--- config.mk ---
export PLATFORM = asap7
export DESIGN_NAME = alu_issue_queue
export DESIGN_NICKNAME = d
export VERILOG_FILES = /design/src/rtl/alu_issue_queue_pkg.sv /design/src/rtl/alu_issue_queue_wakeup.sv /design/src/rtl/alu_issue_queue.sv
export SDC_FILE = /design/constraint.sdc
export NUM_CORES = 1
export LEC_CHECK = 0
export BUFFER_PORTS_ARGS = -buffer_cell BUFx2_ASAP7_75t_R
export CAP_MARGIN = 20
export CORE_MARGIN = 1.5
export CORE_UTILIZATION = 35
export CORNER = BC
export DETAILED_ROUTE_END_ITERATION = 12
export GPL_ROUTABILITY_DRIVEN = 0
export GPL_TIMING_DRIVEN = 0
export HOLD_SLACK_MARGIN = 6.0
export PLACE_DENSITY = 0.54
export RECOVER_POWER = 50
export SYNTH_ARGS = -nofsm -noshare
export SYNTH_HDL_FRONTEND = slang
export SYNTH_SLANG_ARGS = --single-unit
--- constraint.sdc ---
# times in ps, capacitances in fF
create_clock -name clk -period 1740 [get_ports clk]
set_input_delay 261 -clock clk [delete_from_list [all_inputs] [get_ports clk]]
set_output_delay 261 -clock clk [all_outputs]
set_load 2 [all_outputs]
--- src/rtl/alu_issue_queue_pkg.sv ---
// Shared types for the integer ALU issue queue: operand and entry layouts.
// Top-level TAG_W/XLEN parameters must match IQ_TAG_W/IQ_XLEN below.
package alu_iq_pkg;

    localparam int IQ_TAG_W = 6;
    localparam int IQ_XLEN  = 32;

    typedef struct packed {
        logic [IQ_XLEN-1:0]  data;
        logic [IQ_TAG_W-1:0] tag;
        logic                rdy;
    } iq_operand_t;

    typedef struct packed {
        logic                valid;
        iq_operand_t         op1;
        iq_operand_t         op2;
        logic [IQ_TAG_W-1:0] rd_tag;
        logic [2:0]          funct3;
        logic [2:0]          alu_ext;
    } iq_entry_t;

    // An entry can leave the queue once both of its operands hold data
    function automatic logic iq_entry_ready(input iq_entry_t e);
        return e.valid & e.op1.rdy & e.op2.rdy;
    endfunction

endpackage

--- src/rtl/alu_issue_queue_wakeup.sv ---
// One operand's CDB snoop: a pending operand whose tag matches a valid broadcast
// takes the broadcast data and becomes ready. Tag 0 is an ordinary tag.
module iq_operand_wakeup
    import alu_iq_pkg::*;
#(
    parameter int TAG_W = IQ_TAG_W,
    parameter int XLEN  = IQ_XLEN
) (
    input  logic [XLEN-1:0]  in_data,
    input  logic [TAG_W-1:0] in_tag,
    input  logic             in_rdy,
    input  logic             cdb_valid,
    input  logic [TAG_W-1:0] cdb_tag,
    input  logic [XLEN-1:0]  cdb_data,
    output logic [XLEN-1:0]  out_data,
    output logic             out_rdy
);

    logic hit_s;

    assign hit_s = cdb_valid & ~in_rdy & (cdb_tag == in_tag);

    // Select broadcast data on a tag hit, otherwise pass the operand through
    always_comb begin
        out_data = in_data;
        out_rdy  = in_rdy;
        if (hit_s) begin
            out_data = cdb_data;
            out_rdy  = 1'b1;
        end else begin
            out_data = in_data;
            out_rdy  = in_rdy;
        end
    end

endmodule

--- src/rtl/alu_issue_queue.sv ---
// Integer ALU reservation station: age-ordered collapsing queue with CDB wakeup
// and oldest-ready issue. Define ALU_IQ_BYPASS_EN for same-cycle dispatch bypass.
module alu_issue_queue
    import alu_iq_pkg::*;
#(
    parameter int DEPTH = 4,
    parameter int TAG_W = IQ_TAG_W,
    parameter int XLEN  = IQ_XLEN
) (
    input  logic             clk,
    input  logic             rst,
    input  logic             flush,
    input  logic             queue_alu_en,
    input  logic [XLEN-1:0]  queue_op1_data,
    input  logic [TAG_W-1:0] queue_op1_tag,
    input  logic             queue_op1_data_valid,
    input  logic [XLEN-1:0]  queue_op2_data,
    input  logic [TAG_W-1:0] queue_op2_tag,
    input  logic             queue_op2_data_valid,
    input  logic [TAG_W-1:0] queue_rd_tag,
    input  logic [2:0]       queue_funct3,
    input  logic [2:0]       queue_alu_ext,
    input  logic             cdb_valid,
    input  logic [TAG_W-1:0] cdb_tag,
    input  logic [XLEN-1:0]  cdb_data,
    output logic             alu_queue_full,
    output logic             issue_valid,
    input  logic             issue_ready,
    output logic [XLEN-1:0]  issue_op1,
    output logic [XLEN-1:0]  issue_op2,
    output logic [TAG_W-1:0] issue_rd_tag,
    output logic [2:0]       issue_funct3,
    output logic [2:0]       issue_alu_ext
);

    localparam int CNT_W = $clog2(DEPTH + 1);
    localparam int IDX_W = $clog2(DEPTH);

    iq_entry_t        entries_r     [DEPTH];
    iq_entry_t        woken_ext_s   [DEPTH+1];
    iq_entry_t        entries_nxt_s [DEPTH];
    iq_entry_t        disp_entry_s;
    iq_entry_t        sel_entry_s;
    logic [CNT_W-1:0] count_r;
    logic [CNT_W-1:0] count_nxt_s;
    logic [CNT_W-1:0] wr_idx_s;
    logic [DEPTH-1:0] ready_s;
    logic [IDX_W-1:0] sel_s;
    logic             any_ready_s;
    logic             full_s;
    logic             q_fire_s;
    logic             disp_accept_s;
    logic             disp_write_s;
    logic             bypass_s;

    logic [DEPTH-1:0][XLEN-1:0] wk1_data_s;
    logic [DEPTH-1:0][XLEN-1:0] wk2_data_s;
    logic [DEPTH-1:0]           wk1_rdy_s;
    logic [DEPTH-1:0]           wk2_rdy_s;
    logic [XLEN-1:0]            fwd1_data_s;
    logic [XLEN-1:0]            fwd2_data_s;
    logic                       fwd1_rdy_s;
    logic                       fwd2_rdy_s;

    for (genvar g = 0; g < DEPTH; g++) begin : g_wake
        iq_operand_wakeup #(.TAG_W(TAG_W), .XLEN(XLEN)) u_wake_op1 (
            .in_data   (entries_r[g].op1.data),
            .in_tag    (entries_r[g].op1.tag),
            .in_rdy    (entries_r[g].op1.rdy),
            .cdb_valid (cdb_valid),
            .cdb_tag   (cdb_tag),
            .cdb_data  (cdb_data),
            .out_data  (wk1_data_s[g]),
            .out_rdy   (wk1_rdy_s[g])
        );
        iq_operand_wakeup #(.TAG_W(TAG_W), .XLEN(XLEN)) u_wake_op2 (
            .in_data   (entries_r[g].op2.data),
            .in_tag    (entries_r[g].op2.tag),
            .in_rdy    (entries_r[g].op2.rdy),
            .cdb_valid (cdb_valid),
            .cdb_tag   (cdb_tag),
            .cdb_data  (cdb_data),
            .out_data  (wk2_data_s[g]),
            .out_rdy   (wk2_rdy_s[g])
        );
    end

    // Forward a same-cycle broadcast into the incoming operands so it is not lost
    iq_operand_wakeup #(.TAG_W(TAG_W), .XLEN(XLEN)) u_fwd_op1 (
        .in_data   (queue_op1_data),
        .in_tag    (queue_op1_tag),
        .in_rdy    (queue_op1_data_valid),
        .cdb_valid (cdb_valid),
        .cdb_tag   (cdb_tag),
        .cdb_data  (cdb_data),
        .out_data  (fwd1_data_s),
        .out_rdy   (fwd1_rdy_s)
    );
    iq_operand_wakeup #(.TAG_W(TAG_W), .XLEN(XLEN)) u_fwd_op2 (
        .in_data   (queue_op2_data),
        .in_tag    (queue_op2_tag),
        .in_rdy    (queue_op2_data_valid),
        .cdb_valid (cdb_valid),
        .cdb_tag   (cdb_tag),
        .cdb_data  (cdb_data),
        .out_data  (fwd2_data_s),
        .out_rdy   (fwd2_rdy_s)
    );

    // Assemble the incoming entry from the dispatch port
    always_comb begin
        disp_entry_s          = '0;
        disp_entry_s.valid    = 1'b1;
        disp_entry_s.op1.data = fwd1_data_s;
        disp_entry_s.op1.tag  = queue_op1_tag;
        disp_entry_s.op1.rdy  = fwd1_rdy_s;
        disp_entry_s.op2.data = fwd2_data_s;
        disp_entry_s.op2.tag  = queue_op2_tag;
        disp_entry_s.op2.rdy  = fwd2_rdy_s;
        disp_entry_s.rd_tag   = queue_rd_tag;
        disp_entry_s.funct3   = queue_funct3;
        disp_entry_s.alu_ext  = queue_alu_ext;
    end

    // Stored entries after wakeup; the extra top slot feeds zeros into the collapse
    always_comb begin
        for (int i = 0; i < DEPTH; i++) begin
            woken_ext_s[i]          = entries_r[i];
            woken_ext_s[i].op1.data = wk1_data_s[i];
            woken_ext_s[i].op1.rdy  = wk1_rdy_s[i];
            woken_ext_s[i].op2.data = wk2_data_s[i];
            woken_ext_s[i].op2.rdy  = wk2_rdy_s[i];
        end
        woken_ext_s[DEPTH] = '0;
    end

    // Oldest-first select: scanning downward leaves the lowest ready index
    always_comb begin
        sel_s = '0;
        for (int i = DEPTH - 1; i >= 0; i--) begin
            ready_s[i] = iq_entry_ready(entries_r[i]);
            sel_s      = ready_s[i] ? IDX_W'(i) : sel_s;
        end
    end

    assign any_ready_s   = |ready_s;
    assign sel_entry_s   = entries_r[sel_s];
    assign full_s        = (count_r == CNT_W'(DEPTH));
    assign q_fire_s      = any_ready_s & issue_ready;
    assign disp_accept_s = queue_alu_en & ~full_s;
    assign disp_write_s  = disp_accept_s & ~bypass_s;

`ifdef ALU_IQ_BYPASS_EN
    assign bypass_s = ~any_ready_s & disp_accept_s & fwd1_rdy_s & fwd2_rdy_s
                    & issue_ready & ~flush;
`else
    assign bypass_s = 1'b0;
`endif

    assign wr_idx_s    = count_r - {{(CNT_W-1){1'b0}}, q_fire_s};
    assign count_nxt_s = wr_idx_s + {{(CNT_W-1){1'b0}}, disp_write_s};

    // Collapse above the issued slot, then place the new entry at the tail
    always_comb begin
        for (int i = 0; i < DEPTH; i++) begin
            entries_nxt_s[i] = (q_fire_s && (IDX_W'(i) >= sel_s)) ? woken_ext_s[i+1]
                                                                 : woken_ext_s[i];
            entries_nxt_s[i] = (disp_write_s && (wr_idx_s == CNT_W'(i))) ? disp_entry_s
                                                                         : entries_nxt_s[i];
        end
    end

    // Entry storage and occupancy; flush discards everything pending this edge
    always_ff @(posedge clk or posedge rst) begin
        if (rst) begin
            for (int i = 0; i < DEPTH; i++) begin
                entries_r[i] <= '0;
            end
            count_r <= '0;
        end else if (flush) begin
            for (int i = 0; i < DEPTH; i++) begin
                entries_r[i] <= '0;
            end
            count_r <= '0;
        end else begin
            for (int i = 0; i < DEPTH; i++) begin
                entries_r[i] <= entries_nxt_s[i];
            end
            count_r <= count_nxt_s;
        end
    end

    assign alu_queue_full = full_s;

    // Issue port: queued oldest-ready entry, else a bypassed dispatch, else zeros
    always_comb begin
        issue_valid   = 1'b0;
        issue_op1     = '0;
        issue_op2     = '0;
        issue_rd_tag  = '0;
        issue_funct3  = 3'b000;
        issue_alu_ext = 3'b000;
        if (any_ready_s) begin
            issue_valid   = 1'b1;
            issue_op1     = sel_entry_s.op1.data;
            issue_op2     = sel_entry_s.op2.data;
            issue_rd_tag  = sel_entry_s.rd_tag;
            issue_funct3  = sel_entry_s.funct3;
            issue_alu_ext = sel_entry_s.alu_ext;
        end else if (bypass_s) begin
            issue_valid   = 1'b1;
            issue_op1     = disp_entry_s.op1.data;
            issue_op2     = disp_entry_s.op2.data;
            issue_rd_tag  = disp_entry_s.rd_tag;
            issue_funct3  = disp_entry_s.funct3;
            issue_alu_ext = disp_entry_s.alu_ext;
        end else begin
            issue_valid   = 1'b0;
            issue_op1     = '0;
            issue_op2     = '0;
            issue_rd_tag  = '0;
            issue_funct3  = 3'b000;
            issue_alu_ext = 3'b000;
        end
    end

endmodule

--- asap7_excerpts/config.mk ---
# From asap7/config.mk (excerpt)
# A value set with ?= is a default, which the design's own settings replace.
export DONT_USE_CELLS          = *x1p*_ASAP7* *xp*_ASAP7*
export DONT_USE_CELLS          += SDF* ICG*
export IO_PLACER_H             ?= M4
export IO_PLACER_V             ?= M5
export PLACE_DENSITY ?= 0.60
export MIN_ROUTING_LAYER       ?= M2
export MIN_CLK_ROUTING_LAYER   ?= M4
export MAX_ROUTING_LAYER       ?= M7
--- asap7_excerpts/tech.lef ---
# From asap7/lef/asap7_tech_1x_201209.lef (excerpt)
LAYER M2
  TYPE ROUTING ;
  DIRECTION HORIZONTAL ;
  WIDTH 0.018 ;
  PITCH 0.045 0.036 ;
END M2
LAYER M3
  TYPE ROUTING ;
  DIRECTION VERTICAL ;
  PITCH 0.036 ;
  WIDTH 0.018 ;
END M3
LAYER M4
  TYPE ROUTING ;
  DIRECTION HORIZONTAL ;
  PITCH 0.048 ;
  WIDTH 0.024 ;
END M4
LAYER M5
  TYPE ROUTING ;
  DIRECTION VERTICAL ;
  PITCH 0.048 ;
  WIDTH 0.024 ;
END M5
LAYER M6
  TYPE ROUTING ;
  DIRECTION HORIZONTAL ;
  PITCH 0.064 ;
  WIDTH 0.032 ;
END M6
LAYER M7
  TYPE ROUTING ;
  DIRECTION VERTICAL ;
  PITCH 0.064 ;
  WIDTH 0.032 ;
  TYPE ROUTING ;
  DIRECTION VERTICAL ;
END M7
# From asap7/lef/asap7sc7p5t_28_R_1x_220121a.lef (excerpt)
SITE asap7sc7p5t
  CLASS CORE ;
  SIZE 0.054 BY 0.270 ;
END asap7sc7p5t
--- asap7_excerpts/setRC.tcl ---
# From asap7/setRC.tcl (excerpt)
# Resistance in kohm and capacitance in fF, per um of wire. Final timing uses extracted values instead.
set_layer_rc -layer M2 -resistance 4.62311E-02 -capacitance 1.84542E-01
set_layer_rc -layer M3 -resistance 3.63251E-02 -capacitance 1.53955E-01
set_layer_rc -layer M4 -resistance 2.03083E-02 -capacitance 1.89434E-01
set_layer_rc -layer M5 -resistance 1.93005E-02 -capacitance 1.71593E-01
set_layer_rc -layer M6 -resistance 1.18619E-02 -capacitance 1.76146E-01
set_layer_rc -layer M7 -resistance 1.25311E-02 -capacitance 1.47030E-01
set_wire_rc -signal -resistance 3.23151E-02 -capacitance 1.73323E-01
set_wire_rc -clock -resistance 5.13971E-02 -capacitance 1.44549E-01
--- asap7_excerpts/cells.lib ---
/* Excerpt of the cell library that the flow read, with its values unchanged. It holds, for a
   selection of cell families, the type with the most instances after synthesis of run 1. It also
   covers part of the worst setup path after layout of run 1. Delay tables are given for some arcs
   of that path, cut to the rows and columns near its slews and loads. Of an arc's conditions, only
   those that set its delay on the path are kept. The other tables are samples, cut to their first
   index points. All files have the units and conditions of the first. Other cells, attributes and
   tables are omitted. */
/* asap7/lib/NLDM/asap7sc7p5t_INVBUF_RVT_FF_nldm_220122.lib.gz */
library (asap7sc7p5t_INVBUF_RVT_FF_nldm_211120) {
  delay_model : table_lookup;
  capacitive_load_unit (1,ff);
  leakage_power_unit : "1pW";
  time_unit : "1ps";
  voltage_unit : "1V";
  nom_temperature : 0;
  nom_voltage : 0.77;
  operating_conditions (PVT_0P77V_0C) {
    process : 1;
    temperature : 0;
    voltage : 0.77;
  }
  lu_table_template (delay_template_7x7_x1) {
    variable_1 : input_net_transition;
    variable_2 : total_output_net_capacitance;
  }
  cell (BUFx2_ASAP7_75t_R) {
    area : 0.0729;
    leakage_power () {
      value : 86.9786;
    }
    pin (Y) {
      direction : output;
      function : "A";
      max_capacitance : 92.16;
      timing () {
        related_pin : "A";
        timing_sense : positive_unate;
        timing_type : combinational;
        cell_rise (delay_template_7x7_x1) {
          index_1 ("10, 20");
          index_2 ("1.44, 2.88");
          values ( \
            "14.375, 16.6819", \
            "17.1077, 19.4002" \
          );
        }
        cell_fall (delay_template_7x7_x1) {
          index_1 ("5, 10, 20, 40, 80");
          index_2 ("2.88, 5.76, 11.52, 23.04");
          values ( \
            "15.6055, 19.421, 26.363, 39.8217", \
            "17.2451, 21.0313, 27.9712, 41.4448", \
            "20.3794, 24.1683, 31.066, 44.5322", \
            "25.2633, 29.1814, 36.1697, 49.6531", \
            "32.0679, 36.0939, 43.2757, 56.7233" \
          );
        }
      }
    }
    pin (A) {
      direction : input;
      capacitance : 0.577042;
    }
  }
  cell (INVx1_ASAP7_75t_R) {
    area : 0.04374;
    leakage_power () {
      value : 32.6162;
    }
    pin (Y) {
      direction : output;
      function : "!A";
      max_capacitance : 46.08;
    }
    pin (A) {
      direction : input;
      capacitance : 0.683716;
    }
  }
}
/* asap7/lib/NLDM/asap7sc7p5t_OA_RVT_FF_nldm_211120.lib.gz */
library (asap7sc7p5t_OA_RVT_FF_nldm_211120) {
  lu_table_template (delay_template_7x7_x1) {
    variable_1 : input_net_transition;
    variable_2 : total_output_net_capacitance;
  }
  cell (OA211x2_ASAP7_75t_R) {
    area : 0.11664;
    pin (Y) {
      direction : output;
      function : "(A1 * B * C) + (A2 * B * C)";
      max_capacitance : 92.16;
      timing () {
        related_pin : "B";
        timing_sense : positive_unate;
        timing_type : combinational;
        when : "(A1 * !A2 * C)";
        cell_rise (delay_template_7x7_x1) {
          index_1 ("10, 20, 40");
          index_2 ("1.44, 2.88");
          values ( \
            "21.0047, 23.8775", \
            "23.1398, 26.0131", \
            "26.4805, 29.3783" \
          );
        }
      }
    }
    pin (A1) {
      direction : input;
      capacitance : 0.541166;
    }
    pin (A2) {
      direction : input;
      capacitance : 0.570419;
    }
    pin (B) {
      direction : input;
      capacitance : 0.437017;
    }
    pin (C) {
      direction : input;
      capacitance : 0.447261;
    }
  }
  cell (OA33x2_ASAP7_75t_R) {
    area : 0.1458;
    pin (Y) {
      direction : output;
      function : "(A1 * B1) + (A1 * B2) + (A1 * B3) + (A2 * B1) + (A2 * B2) + (A2 * B3) + (A3 * B1) + (A3 * B2) + (A3 * B3)";
      max_capacitance : 92.16;
      timing () {
        related_pin : "A2";
        timing_sense : positive_unate;
        timing_type : combinational;
        when : "(!A1 * !A3 * B1 * B2 * !B3)";
        cell_fall (delay_template_7x7_x1) {
          index_1 ("40, 80");
          index_2 ("2.88, 5.76");
          values ( \
            "39.945, 45.0033", \
            "47.5169, 52.7158" \
          );
        }
      }
    }
    pin (A1) {
      direction : input;
      capacitance : 0.578531;
    }
    pin (A2) {
      direction : input;
      capacitance : 0.549407;
    }
    pin (A3) {
      direction : input;
      capacitance : 0.613542;
    }
    pin (B1) {
      direction : input;
      capacitance : 0.612837;
    }
    pin (B2) {
      direction : input;
      capacitance : 0.593412;
    }
    pin (B3) {
      direction : input;
      capacitance : 0.648884;
    }
  }
}
/* asap7/lib/NLDM/asap7sc7p5t_SIMPLE_RVT_FF_nldm_211120.lib.gz */
library (asap7sc7p5t_SIMPLE_RVT_FF_nldm_250407) {
  lu_table_template (delay_template_7x7) {
    variable_1 : input_net_transition;
    variable_2 : total_output_net_capacitance;
  }
  cell (NAND2x1_ASAP7_75t_R) {
    area : 0.08748;
    cell_leakage_power : 73.0228;
    leakage_power () {
      value : 73.0228;
    }
    pin (Y) {
      direction : output;
      function : "(!A) + (!B)";
      max_capacitance : 46.08;
      timing () {
        related_pin : "B";
        timing_sense : negative_unate;
        timing_type : combinational;
        cell_rise (delay_template_7x7) {
          index_1 ("40, 80");
          index_2 ("0.72, 1.44");
          values ( \
            "13.3297, 16.99", \
            "18.2496, 23.0692" \
          );
        }
      }
    }
    pin (A) {
      direction : input;
      capacitance : 1.07898;
    }
    pin (B) {
      direction : input;
      capacitance : 1.08055;
    }
  }
  cell (OR3x1_ASAP7_75t_R) {
    area : 0.08748;
    pin (Y) {
      direction : output;
      function : "(A) + (B) + (C)";
      max_capacitance : 46.08;
      timing () {
        related_pin : "C";
        timing_sense : positive_unate;
        timing_type : combinational;
        cell_fall (delay_template_7x7) {
          index_1 ("10, 20, 40");
          index_2 ("0.72, 1.44");
          values ( \
            "20.6325, 23.1986", \
            "22.3352, 24.8895", \
            "24.8863, 27.5249" \
          );
        }
      }
    }
    pin (A) {
      direction : input;
      capacitance : 0.653695;
    }
    pin (B) {
      direction : input;
      capacitance : 0.613187;
    }
    pin (C) {
      direction : input;
      capacitance : 0.646268;
    }
  }
}
/* asap7/lib/NLDM/asap7sc7p5t_SEQ_RVT_FF_nldm_220123.lib */
library (asap7sc7p5t_SEQ_RVT_FF_nldm_220123) {
  lu_table_template (delay_template_7x7) {
    variable_1 : input_net_transition;
    variable_2 : total_output_net_capacitance;
  }
  power_lut_template (passive_power_template_7x1) {
    variable_1 : input_transition_time;
  }
  cell (DFFASRHQNx1_ASAP7_75t_R) {
    area : 0.37908;
    leakage_power () {
      value : 190.671;
    }
    pin (QN) {
      direction : output;
      function : "IQN";
      max_capacitance : 46.08;
      timing () {
        related_pin : "CLK";
        timing_sense : non_unate;
        timing_type : rising_edge;
        cell_fall (delay_template_7x7) {
          index_1 ("10, 20, 40");
          index_2 ("5.76, 11.52");
          values ( \
            "57.9249, 73.4601", \
            "60.73, 76.2625", \
            "64.8754, 80.4174" \
          );
        }
      }
    }
    pin (CLK) {
      direction : input;
      capacitance : 0.503152;
      internal_power () {
        when : "(!D * !RESETN * !SETN * !QN)";
        rise_power (passive_power_template_7x1) {
          index_1 ("5, 10");
          values ( \
            "0.3345, 0.32966" \
          );
        }
      }
    }
    pin (D) {
      direction : input;
      capacitance : 0.623429;
    }
    pin (RESETN) {
      direction : input;
      capacitance : 0.802909;
    }
    pin (SETN) {
      direction : input;
      capacitance : 1.16446;
    }
    ff (IQN,IQNN) {
      clear : "!SETN";
      clocked_on : "CLK";
      next_state : "!D";
      preset : "!RESETN";
    }
  }
}
* Use of the excerpt's cells after synthesis of run 1
** Cells by type
- DFFASRHQNx1 :: count 367, total area 139.122 um^2
- NAND2x1 :: count 298, total area 26.069 um^2
- INVx1 :: count 292, total area 12.772 um^2
- BUFx2 :: count 291, total area 21.214 um^2
- OA211x2 :: count 233, total area 27.177 um^2
- OR3x1 :: count 144, total area 12.597 um^2
- OA33x2 :: count 2, total area 0.292 um^2
- types not in the excerpt (32) :: count 1321, total area 148.818 um^2
- total :: count 2948, total area 388.061 um^2

* Worst setup path after layout of run 1, arc by arc
Extracted parasitics: loads include the wires, and delays are computed at the effective capacitance, not at the whole load.
** Start of the path
- Path kind :: register -> output
- Launch clock arrival :: 74.5 ps
** Arcs
- DFFASRHQNx1 :: timing arc CLK -> QN, edges rise -> fall, input wire delay 0.0 ps, input slew 13.7 ps, fanout 5, load 6.78 fF, arc delay 60.6 ps
- OA33x2 :: timing arc A2 -> Y, edges fall -> fall, input wire delay 2.7 ps, input slew 48.8 ps, fanout 4, load 5.13 fF, arc delay 45.2 ps
- OR3x1 :: timing arc C -> Y, edges fall -> fall, input wire delay 0.3 ps, input slew 23.3 ps, fanout 1, load 0.59 fF, arc delay 22.3 ps
- BUFx2 :: timing arc A -> Y, edges fall -> fall, input wire delay 0.0 ps, input slew 9.1 ps, fanout 7, load 7.83 fF, arc delay 22.6 ps
- BUFx2 :: timing arc A -> Y, edges fall -> fall, input wire delay 1.6 ps, input slew 24.4 ps, fanout 10, load 12.01 fF, arc delay 31.5 ps
- BUFx2 :: timing arc A -> Y, edges fall -> fall, input wire delay 2.8 ps, input slew 36.2 ps, fanout 10, load 17.28 fF, arc delay 39.6 ps
- NAND2x1 :: timing arc B -> Y, edges fall -> rise, input wire delay 3.2 ps, input slew 51.5 ps, fanout 1, load 0.96 fF, arc delay 16.0 ps
- OA211x2 :: timing arc B -> Y, edges rise -> rise, input wire delay 0.1 ps, input slew 17.7 ps, fanout 1, load 0.77 fF, arc delay 21.3 ps
- OA21x2 :: timing arc A1 -> Y, edges rise -> rise, input wire delay 0.1 ps, input slew 8.7 ps, fanout 1, load 2.14 fF, arc delay 17.9 ps
- BUFx2 :: timing arc A -> Y, edges rise -> rise, input wire delay 0.6 ps, input slew 11.8 ps, fanout 1, load 2.15 fF, arc delay 15.9 ps
** End of the path
- Arrival time :: 379.0 ps
- Required time :: 1479.0 ps
- Setup slack :: 1100.0 ps

==> metrics.cfg, run 1 <==
[setup_path]
critical_path_class = register to output port
timing.rr.end = entries_r[345]
worst_ep_required_time_ps = 1479
ff2ff_setup_slack_ps = 1414
r2r_start = entries_r[194]
worst_setup_path_end_kind = output port
arrival_ps = 379
ff2ff_path_depth = 9
start_kind = register
cp_max_fo = 10

[power]
clkPwrFrac = 0.352
swShare = 0.366
seq_power_share = 0.347
vdd_drop_max_v = 0.000747
power.switching_uw = 280
p_per_area_mw_per_mm2 = 1760
p_comb_frac = 0.301
power_leakage_uw = 0.236
p_int_uw = 486
p_total_uw = 767

[clock_tree]
cts_buffers = 23
insertion_delay_ps = 76
htree_levels = 1
clockBufferDepth = 3
clk_pin_slew_ps = 15
root_buffer = BUFx8
cts_sinks = 367
ctsHoldBuffers = 0
cts_setup_buffers = 0
post_cts_resized = 0
cts_tree = done

[global_routing]
grt_max_degree = 57
grt_pass1_wl_um = 20500
grt_pass1_vias = 28700
grt_overflow_total = 0
grt_usage = 0.131

[detailed_routing]
drc = 0
dr.first_iter.drc_count = 1002
top_layer = M7
vias = 34700
ant_nets = 0
dr_wl_m4_um = 2100
vias_per_cell = 9.03
drt-pass1-iter-count = 6
routed-wl-m3_um = 7130
wire_per_inst_um = 3.92
drt_wl_total_um = 15100
m2_length_um = 5390

[yosys]
ys_warn_count = 1
ys_types = 39
syn-instance-count = 2948
yosys-top-cells-area = DFFASRHQNx1 36%, AO32x1 7.8%, OA211x2 7.0%, NAND2x1 6.7%, OA21x2 5.9%
syn-mean-instance-area_um2 = 0.132
synth_top_area_share = 0.359
ys_seq_area_frac = 0.359
syn-cell-area_um2 = 388
synth_ff_type = DFFASRHQNx1
ys_ff_latch = 367
async_flop_share = 1.00
synth_largest_area_cell = DFFASRHQNx1

[die]
fp.dieW_um = 36.3
dieArea_mm2 = 0.00132
io_pins = 212
start_util = 0.354
die_h_um = 36.3
fp.coreArea_mm2 = 0.00110
rows = 122

[worst_hold_path]
hold_end = entries_r[357]
min-delay-start = entries_r[357]
hp-class = register to register
holdPathStages = 2

[placed_design]
port_buffers = 177
hpwl_um = 10700
placed_cells = 3805
pre_cts_slack_ps = 1182

[run_status]
status = completed

[sta]
rsz0062_at_grt = false
period_share = 0.368
max_freq_mhz = 1560
slew_violations = 0
tns_ps = 0
tightest_slew_ps = 221
post-route-min-period_ps = 640
layout_setup_ws_ps = 1100
skew_ps = 9.17
finalSetupViolations = 0
slew_headroom = 0.310
hold_viol = 0

[run]
cap_violations = 0

[finish]
drive_gt1_frac = 0.356
nets = 3658
finalNonFillerCells = 3846
antenna_cells = 0
syn_to_final_growth_pct = 12.3
n_fill_cell = 5814

-- per-stage QoR --
| stage | instance area, µm² | hold slack, ps | utilization |
|---|---|---|---|
| 6_report | 436 | 49.5 | 0.398 |
| 4_1_cts | 438 | 49.5 | 0.400 |
| 2_1_floorplan | 404 | 45.3 | - |
| 3_3_place_gp | 426 | 49.1 | 0.389 |
| 3_5_place_dp | 428 | 49.1 | 0.391 |
| 5_1_grt | 436 | 50.2 | 0.398 |
-- power groups by stage --
stage | Clock, µW | Sequential, µW | Combinational, µW
3_3_place_gp | 0 | 274 | 227
2_1_floorplan | 0 | 269 | 184
5_1_grt | 280 | 267 | 239
3_5_place_dp | 0 | 271 | 229
4_1_cts | 271 | 266 | 230
6_report | 270 | 266 | 231
-- kinds of logic (layout without fill, tap and decap cells) --
family / after synthesis / after routing / synth area share
buf+inv: 636 / 862 / 0.101
flops: 367 / 367 / 0.359
xor+xnor: 62 / 62 / 0.0257
compound gates: 1115 / 1115 / 0.337
simple gates: 767 / 767 / 0.178
other cells: 1 / 367 / 0.000113
-- cells in the mapped netlist (7+ instances only) --
cell         instances
DFFASRHQNx1        367
NAND2x1            298
INVx1              292
BUFx2              291
AO32x1             258
OA211x2            233
OA21x2             224
OR3x1              144
AO21x1             134
AOI22x1            129
AND2x2              84
OR2x2               72
AO221x1             66
NOR2x1              66
BUFx3               42
AND3x1              40
AND5x1              38
XNOR2x2             34
AO22x1              30
XOR2x2              25
AOI21x1             19
OA31x2              10
BUFx4f               7
NOR3x1               7
OR5x1                7
-- worst max-delay path, stage by stage, from the launching register on --
cell and delay, ps:
DFFASRHQNx1 61, OA33x2 45, OR3x1 22, BUFx2 23, BUFx2 32, BUFx2 40
NAND2x1 16, OA211x2 21, OA21x2 18, BUFx2 16
-- sequential cells by signal (all words and copies together) (netlist names) --
| signal | cells |
|---|---|
| count_r | 3 |
| entries_r | 364 |
-- placed cells by master, fill, tap and decap left out, types with 2 or more instances in the layout --
cell type / instances
BUFx2: 482
DFFASRHQNx1: 367
TIEHIx1: 367
NAND2x1: 298
INVx1: 292
AO32x1: 258
OA211x2: 233
OA21x2: 224
OR3x1: 144
AO21x1: 134
AOI22x1: 129
AND2x2: 84
OR2x2: 72
NOR2x1: 66
AO221x1: 66
BUFx3: 42
AND3x1: 40
AND5x1: 38
XNOR2x2: 34
AO22x1: 30
XOR2x2: 25
BUFx16f: 20
AOI21x1: 19
OA31x2: 10
NOR3x1: 7
BUFx4f: 7
OR5x1: 7
BUFx12: 5
OR4x1: 4
AND4x1: 4
BUFx8: 4
BUFx6f: 3
OAI21x1: 3
XNOR2x1: 3
INVx5: 3
OA33x2: 2
OAI22x1: 2
AO31x2: 2
AO211x2: 2
INVx4: 2
-- worst max path at each step --
stage	startpoint	slack (ps)	endpoint
floorplan	rst	776	count_r[0]
global placement	rst	455	entries_r[127]
detailed placement	entries_r[51]	1182	issue_op1[31]
CTS	entries_r[90]	1100	issue_op1[31]
global route	entries_r[51]	1093	issue_op1[31]
finish	entries_r[51]	1100	issue_op1[31]
-- cell type report --
class / instances / area, µm² / share of cell area
sequential: 367 / 139 / 0.319
tap: 306 / 8.92 / 0.0205
clock buffer: 34 / 8.65 / 0.0198
tie: 367 / 16.1 / 0.0368
inverter: 292 / 12.8 / 0.0293
multi-input combinational: 1944 / 210 / 0.481
clock inverter: 7 / 0.875 / 0.00201
timing repair buffer: 185 / 13.5 / 0.0309
buffer: 344 / 26.2 / 0.0601
-- metal layers --
metal  vias to the layer above  global-route usage
M1                       11500                   -
M2                       19800               0.307
M3                        3131               0.262
M4                         299              0.0467
M5                           6              0.0247
M6                           2                   0
M7                           -            0.000126
Power figures use the tool's default switching activity.
==> inputs of run 2 (changes only) <==
PLACE_DENSITY = 0.56   (was 0.54)
clock period = 515 ps   (was 1740 ps; I/O delays follow)
==> run 2 against run 1 <==
Against the previous run: the run now ends with capacitance limit, slew limit unresolved; critical path depth down 4; non-clock buffer count down 4; sequential cell count unchanged; sequential share of layout area about the same; register-to-register slack worse by 1200 ps; clock skew down 0.14 ps; critical endpoint is now entries_r[218]; combinational power rose to 3.4 times the previous value; cell area about the same; wire length down 1.8%.
==> metrics.cfg, run 2 (same netlist as run 1, synthesis figures left out) <==
[die]
rows = 122
start_util = 0.354
dieArea_mm2 = 0.00132
fp.dieW_um = 36.3
die_h_um = 36.3
io_pins = 212
fp.coreArea_mm2 = 0.00110

[sta]
tightest_slew_ps = 478
post-route-min-period_ps = 455
layout_setup_ws_ps = 60.1
skew_ps = 9.03
max_freq_mhz = 2200
finalSetupViolations = 0
rsz0062_at_grt = false
period_share = 0.883
hold_viol = 0
slew_headroom = -0.494
slew_violations = 132

[detailed_routing]
top_layer = M6
vias = 34700
vias_per_cell = 9.04
drt-pass1-iter-count = 5
drc = 0
drt_wl_total_um = 14800
ant_nets = 0
dr.first_iter.drc_count = 1059
wire_per_inst_um = 3.86
dr_wl_m4_um = 2170
routed-wl-m3_um = 6990
m2_length_um = 5250

[power]
vdd_drop_max_v = 0.00281
seq_power_share = 0.347
p_per_area_mw_per_mm2 = 5940
clkPwrFrac = 0.351
power.switching_uw = 936
p_comb_frac = 0.301
p_int_uw = 1650
power_leakage_uw = 0.236
swShare = 0.362

[clock_tree]
cts_buffers = 23
clk_pin_slew_ps = 14
cts_setup_buffers = 0
root_buffer = BUFx8
ctsHoldBuffers = 0
insertion_delay_ps = 77
cts_sinks = 367
clockBufferDepth = 3
cts_tree = done
htree_levels = 1
post_cts_resized = 0

[setup_path]
cp_max_fo = 86
worst_setup_path_end_kind = async pin
critPathTopFamily = buffers and inverters
critical_path_class = primary input to async pin
ff2ff_setup_slack_ps = 176
arrival_ps = 546
worst_ep_required_time_ps = 606
start_kind = primary input
slowest_delay_ps = 172
slowest_stage = INVx1
path_buf_inv = 5
cp_cell_sequence = BUFx2 -> INVx1 -> BUFx16f -> BUFx2 -> BUFx16f

[run]
cap_violations = 1

[finish]
final_common_cell = BUFx2
syn_to_final_growth_pct = 12.3
largest_register_ffs = 364
regMostFlops = entries_r
n_fill_cell = 5790
finalNonFillerCells = 3840
top_regs = entries_r x364, count_r x3
nets = 3654
finish.utilization = 0.398
drive_gt1_frac = 0.355
antenna_cells = 0
layout_common_cells = 478 x BUFx2, 367 x DFFASRHQNx1, 367 x TIEHIx1

[global_routing]
grt_overflow_total = 0
grt_usage = 0.129
grt_pass1_wl_um = 20200
grt_max_degree = 87
grt_pass1_vias = 28900

[worst_hold_path]
hp-class = primary input to register

[run_status]
violations = capacitance limit, slew limit
status = finished, violations left

[placed_design]
placed_cells = 3801
pre_cts_slack_ps = 146
port_buffers = 177
hpwl_um = 10600

## run 2: changes by cell type in the layout (fill, tap and decap cells not counted), sizes merged
cell,delta
CKINVDC,-1
BUF,-2
INV,-3
## run 2: power by group through the flow
| stage | Sequential, µW | Combinational, µW | Clock [µW] |
|---|---|---|---|
| floorplan | 907 | 622 | 0 |
| global placement | 921 | 762 | 0 |
| detailed placement | 915 | 767 | 0 |
| CTS | 899 | 770 | 908 |
| global route | 904 | 805 | 938 |
| finish | 900 | 781 | 909 |
## run 2: cell type report
cell class	count	area (µm²)	share of cell area
Clock inverter	3	0.292	0.000669
Multi-Input combinational cell	1944	210	0.482
Clock buffer	36	8.94	0.0205
Tap cell	306	8.92	0.0205
Timing Repair Buffer	181	13.7	0.0314
Buffer	344	26.1	0.0600
Tie cell	367	16.1	0.0368
Inverter	292	12.8	0.0293
Sequential cell	367	139	0.319
## run 2: per-layer routing
metal,global-route usage,vias up
M1,-,11500
M2,0.297,19800
M3,0.258,3136
M4,0.0548,269
M5,0.0192,12
M6,0.00107,0
M7,0,-
## run 2: worst paths after layout
check / depth (start not counted) / to / startpoint
min in group asynchronous: 2 / entries_r[337] / rst
max in group clk: 9 / issue_op1[31] / entries_r[51]
max reg2reg: 9 / entries_r[299] / entries_r[194]
max: 5 / entries_r[218] / rst
min reg2reg: 2 / entries_r[304] / entries_r[304]
min: 2 / entries_r[3] / queue_funct3[0]
## run 2: metrics by stage
step / power [µW] / setup TNS (ps) / hold WS (ps) / cell area (µm²)
6_report: 2590 / 0 / 16.9 / 436
5_1_grt: 2650 / 0 / 12.3 / 436
4_1_cts: 2580 / 0 / 9.23 / 436
3_5_place_dp: 1680 / 0 / 49.0 / 427
3_3_place_gp: 1680 / -20972 / 49.2 / 426
2_1_floorplan: 1530 / 0 / 45.3 / 404
==> inputs of run 3 (changes only) <==
CORE_MARGIN = not set   (was 1.5)
clock period = 380 ps   (was 515 ps; I/O delays follow)
==> run 3 against run 2 <==
Against the previous run: the flow still finishes with violations (capacitance limit, slew limit); cell area grew 1.9%; register-to-register slack worse by 120 ps; clock-buffer cell count down 1; global-route usage increased by 0.69 points; sequential cell count stayed put; via count rose by 0.65%; first-iteration DRC count shrank 14%; cell count increased by 1.6%.
==> metrics.cfg, run 3 (same netlist as run 1, synthesis figures left out) <==
[placed_design]
placed_cells = 3803
hpwl_um = 10400
port_buffers = 177

[sta]
finalSetupViolations = 0
tightest_slew_ps = 471
slew_headroom = -0.471
skew_ps = 7.62
worst_hold_slack_ps = 9.70
slew_violations = 292
hold_viol = 0
max_freq_mhz = 2640
period_share = 0.995
rsz0062_at_grt = true
post-route-min-period_ps = 378

[setup_path]
start_kind = register
timing.rr.end = entries_r[301]
critical_path_class = register to output port
cp_max_fo = 10
slowest_delay_ps = 50
cp.depth = 8
ff2ff_setup_slack_ps = 57
worst_setup_path_end_kind = output port
r2r_start = entries_r[233]
path_common_cell = BUFx4f
arrival_ps = 321
crit_end = issue_op2[1]
crit_path_start = entries_r[51]
cp_cell_sequence = OA33x2 -> OR3x1 -> BUFx6f -> BUFx4f -> BUFx4f -> OA211x2 -> OA21x2 -> BUFx2
critPathTopFamily = buffers and inverters
worst_ep_required_time_ps = 323
ff2ff_path_depth = 9
slowest_stage = DFFASRHQNx1
path_buf_inv = 4

[finish]
largest_register_ffs = 364
finish.utilization = 0.402
layout_common_cells = 463 x BUFx2, 367 x DFFASRHQNx1, 367 x TIEHIx1
antenna_cells = 0
regMostFlops = entries_r
finalNonFillerCells = 3902
n_fill_cell = 5884
final_common_cell = BUFx2
nets = 3712
syn_to_final_growth_pct = 14.4
top_regs = entries_r x364, count_r x3
drive_gt1_frac = 0.366
seqCellArea_um2 = 139
multiInputGateArea_um2 = 210

[global_routing]
grt_pass1_vias = 29100
grt_usage = 0.136
grt_max_degree = 107
grt_pass1_wl_um = 20000
grt_overflow_total = 0

[detailed_routing]
dr.first_iter.drc_count = 910
routed-wl-m3_um = 6990
m2_length_um = 5200
drt_wl_total_um = 14700
vias = 34900
drt-pass1-iter-count = 8
vias_per_cell = 8.96
wire_per_inst_um = 3.76
ant_nets = 0
drc = 0
dr_wl_m4_um = 2110

[clock_tree]
cts_tree = done
clk_pin_slew_ps = 16
cts_sinks = 367
cts_buffers = 23
htree_levels = 1
insertion_delay_ps = 75
clockBufferDepth = 3
root_buffer = BUFx8

[die]
fp.coreArea_mm2 = 0.00110
io_pins = 212
rows = 123
fp.dieW_um = 35.3
start_util = 0.351
die_h_um = 35.3
dieArea_mm2 = 0.00125

[worst_hold_path]
hp-class = primary input to register

[run_status]
status = finished, violations left
violations = capacitance limit, slew limit

[power]
p_per_area_mw_per_mm2 = 8010
vdd_drop_max_v = 0.00390
power_leakage_uw = 0.250

[run]
cap_violations = 2

run 3: cell types whose count changed in the layout (fill, tap and decap cells not counted), moves of 2 or more:
cell     before  now
BUFx3        41   77
BUFx6f        2   20
BUFx2       478  463
BUFx4f        7   17
BUFx12f       0    8
BUFx16f      22   20
BUFx8         7    9
INVx5         0    2
run 3: area by class of cell:
cell class | instances | area share
Buffer | 341 | 0.0653
Tie cell | 367 | 0.0362
Tap cell | 308 | 0.0202
Clock buffer | 35 | 0.0204
Clock inverter | 6 | 0.00131
Sequential cell | 367 | 0.313
Multi-Input combinational cell | 1944 | 0.473
Inverter | 292 | 0.0290
Timing Repair Buffer | 242 | 0.0413
run 3: per-stage QoR:
stage / setup WS, ps / power [µW] / TNS, ps / instance area [µm²]
after floorplan: 94.3 / 2070 / 0 / 404
after global routing: -4.69 / 3640 / -116 / 444
final: 1.80 / 3560 / 0 / 444
after CTS: -0.736 / 3550 / -2.17 / 443
after detailed placement: 32.1 / 2280 / 0 / 428
after global placement: -58.7 / 2280 / -9258 / 426
run 3: worst reg2reg max path, delay by kind of cell, from the launching register on:
kind,cells,stage delay [ps]
AO/OA/AOI/OAI,5,151
buffers and inverters,4,113
flip-flops,1,54
run 3: layer usage:
layer / vias to the layer above / part of all wire / GRT usage
M1: 11600 / - / -
M2: 19800 / 0.35 / 0.323
M3: 3223 / 0.48 / 0.273
M4: 271 / 0.14 / 0.0470
M5: 6 / 0.025 / 0.0204
M6: 0 / 0.000068 / 0
M7: - / 0 / 0
run 3: worst min path at each step:
stage                endpoint  slack, ps  depth (start not counted)            start
2_1_floorplan   entries_r[90]         45                          1    entries_r[90]
6_report         entries_r[9]         10                          3  queue_rd_tag[3]
3_3_place_gp   entries_r[295]         49                          2   entries_r[295]
3_5_place_dp   entries_r[333]         49                          2   entries_r[333]
5_1_grt          entries_r[9]          7                          3  queue_rd_tag[3]
4_1_cts          entries_r[9]          6                          3  queue_rd_tag[3]
run 3: power breakdown:
| part | internal (µW) | switching [µW] | total, µW |
|---|---|---|---|
| clock | 679 | 580 | 1260 |
| combinational | 506 | 571 | 1080 |
| sequential | 1090 | 130 | 1220 |
run 3: what timing repair did:
action,in CTS,in global routing
hold buffers,36,1
pin swaps,2,1
gates resized for setup,63,55
gates cloned,1,3
endpoints found under the setup margin,76,76
endpoints found under the hold margin,55,6
setup buffers,16,3
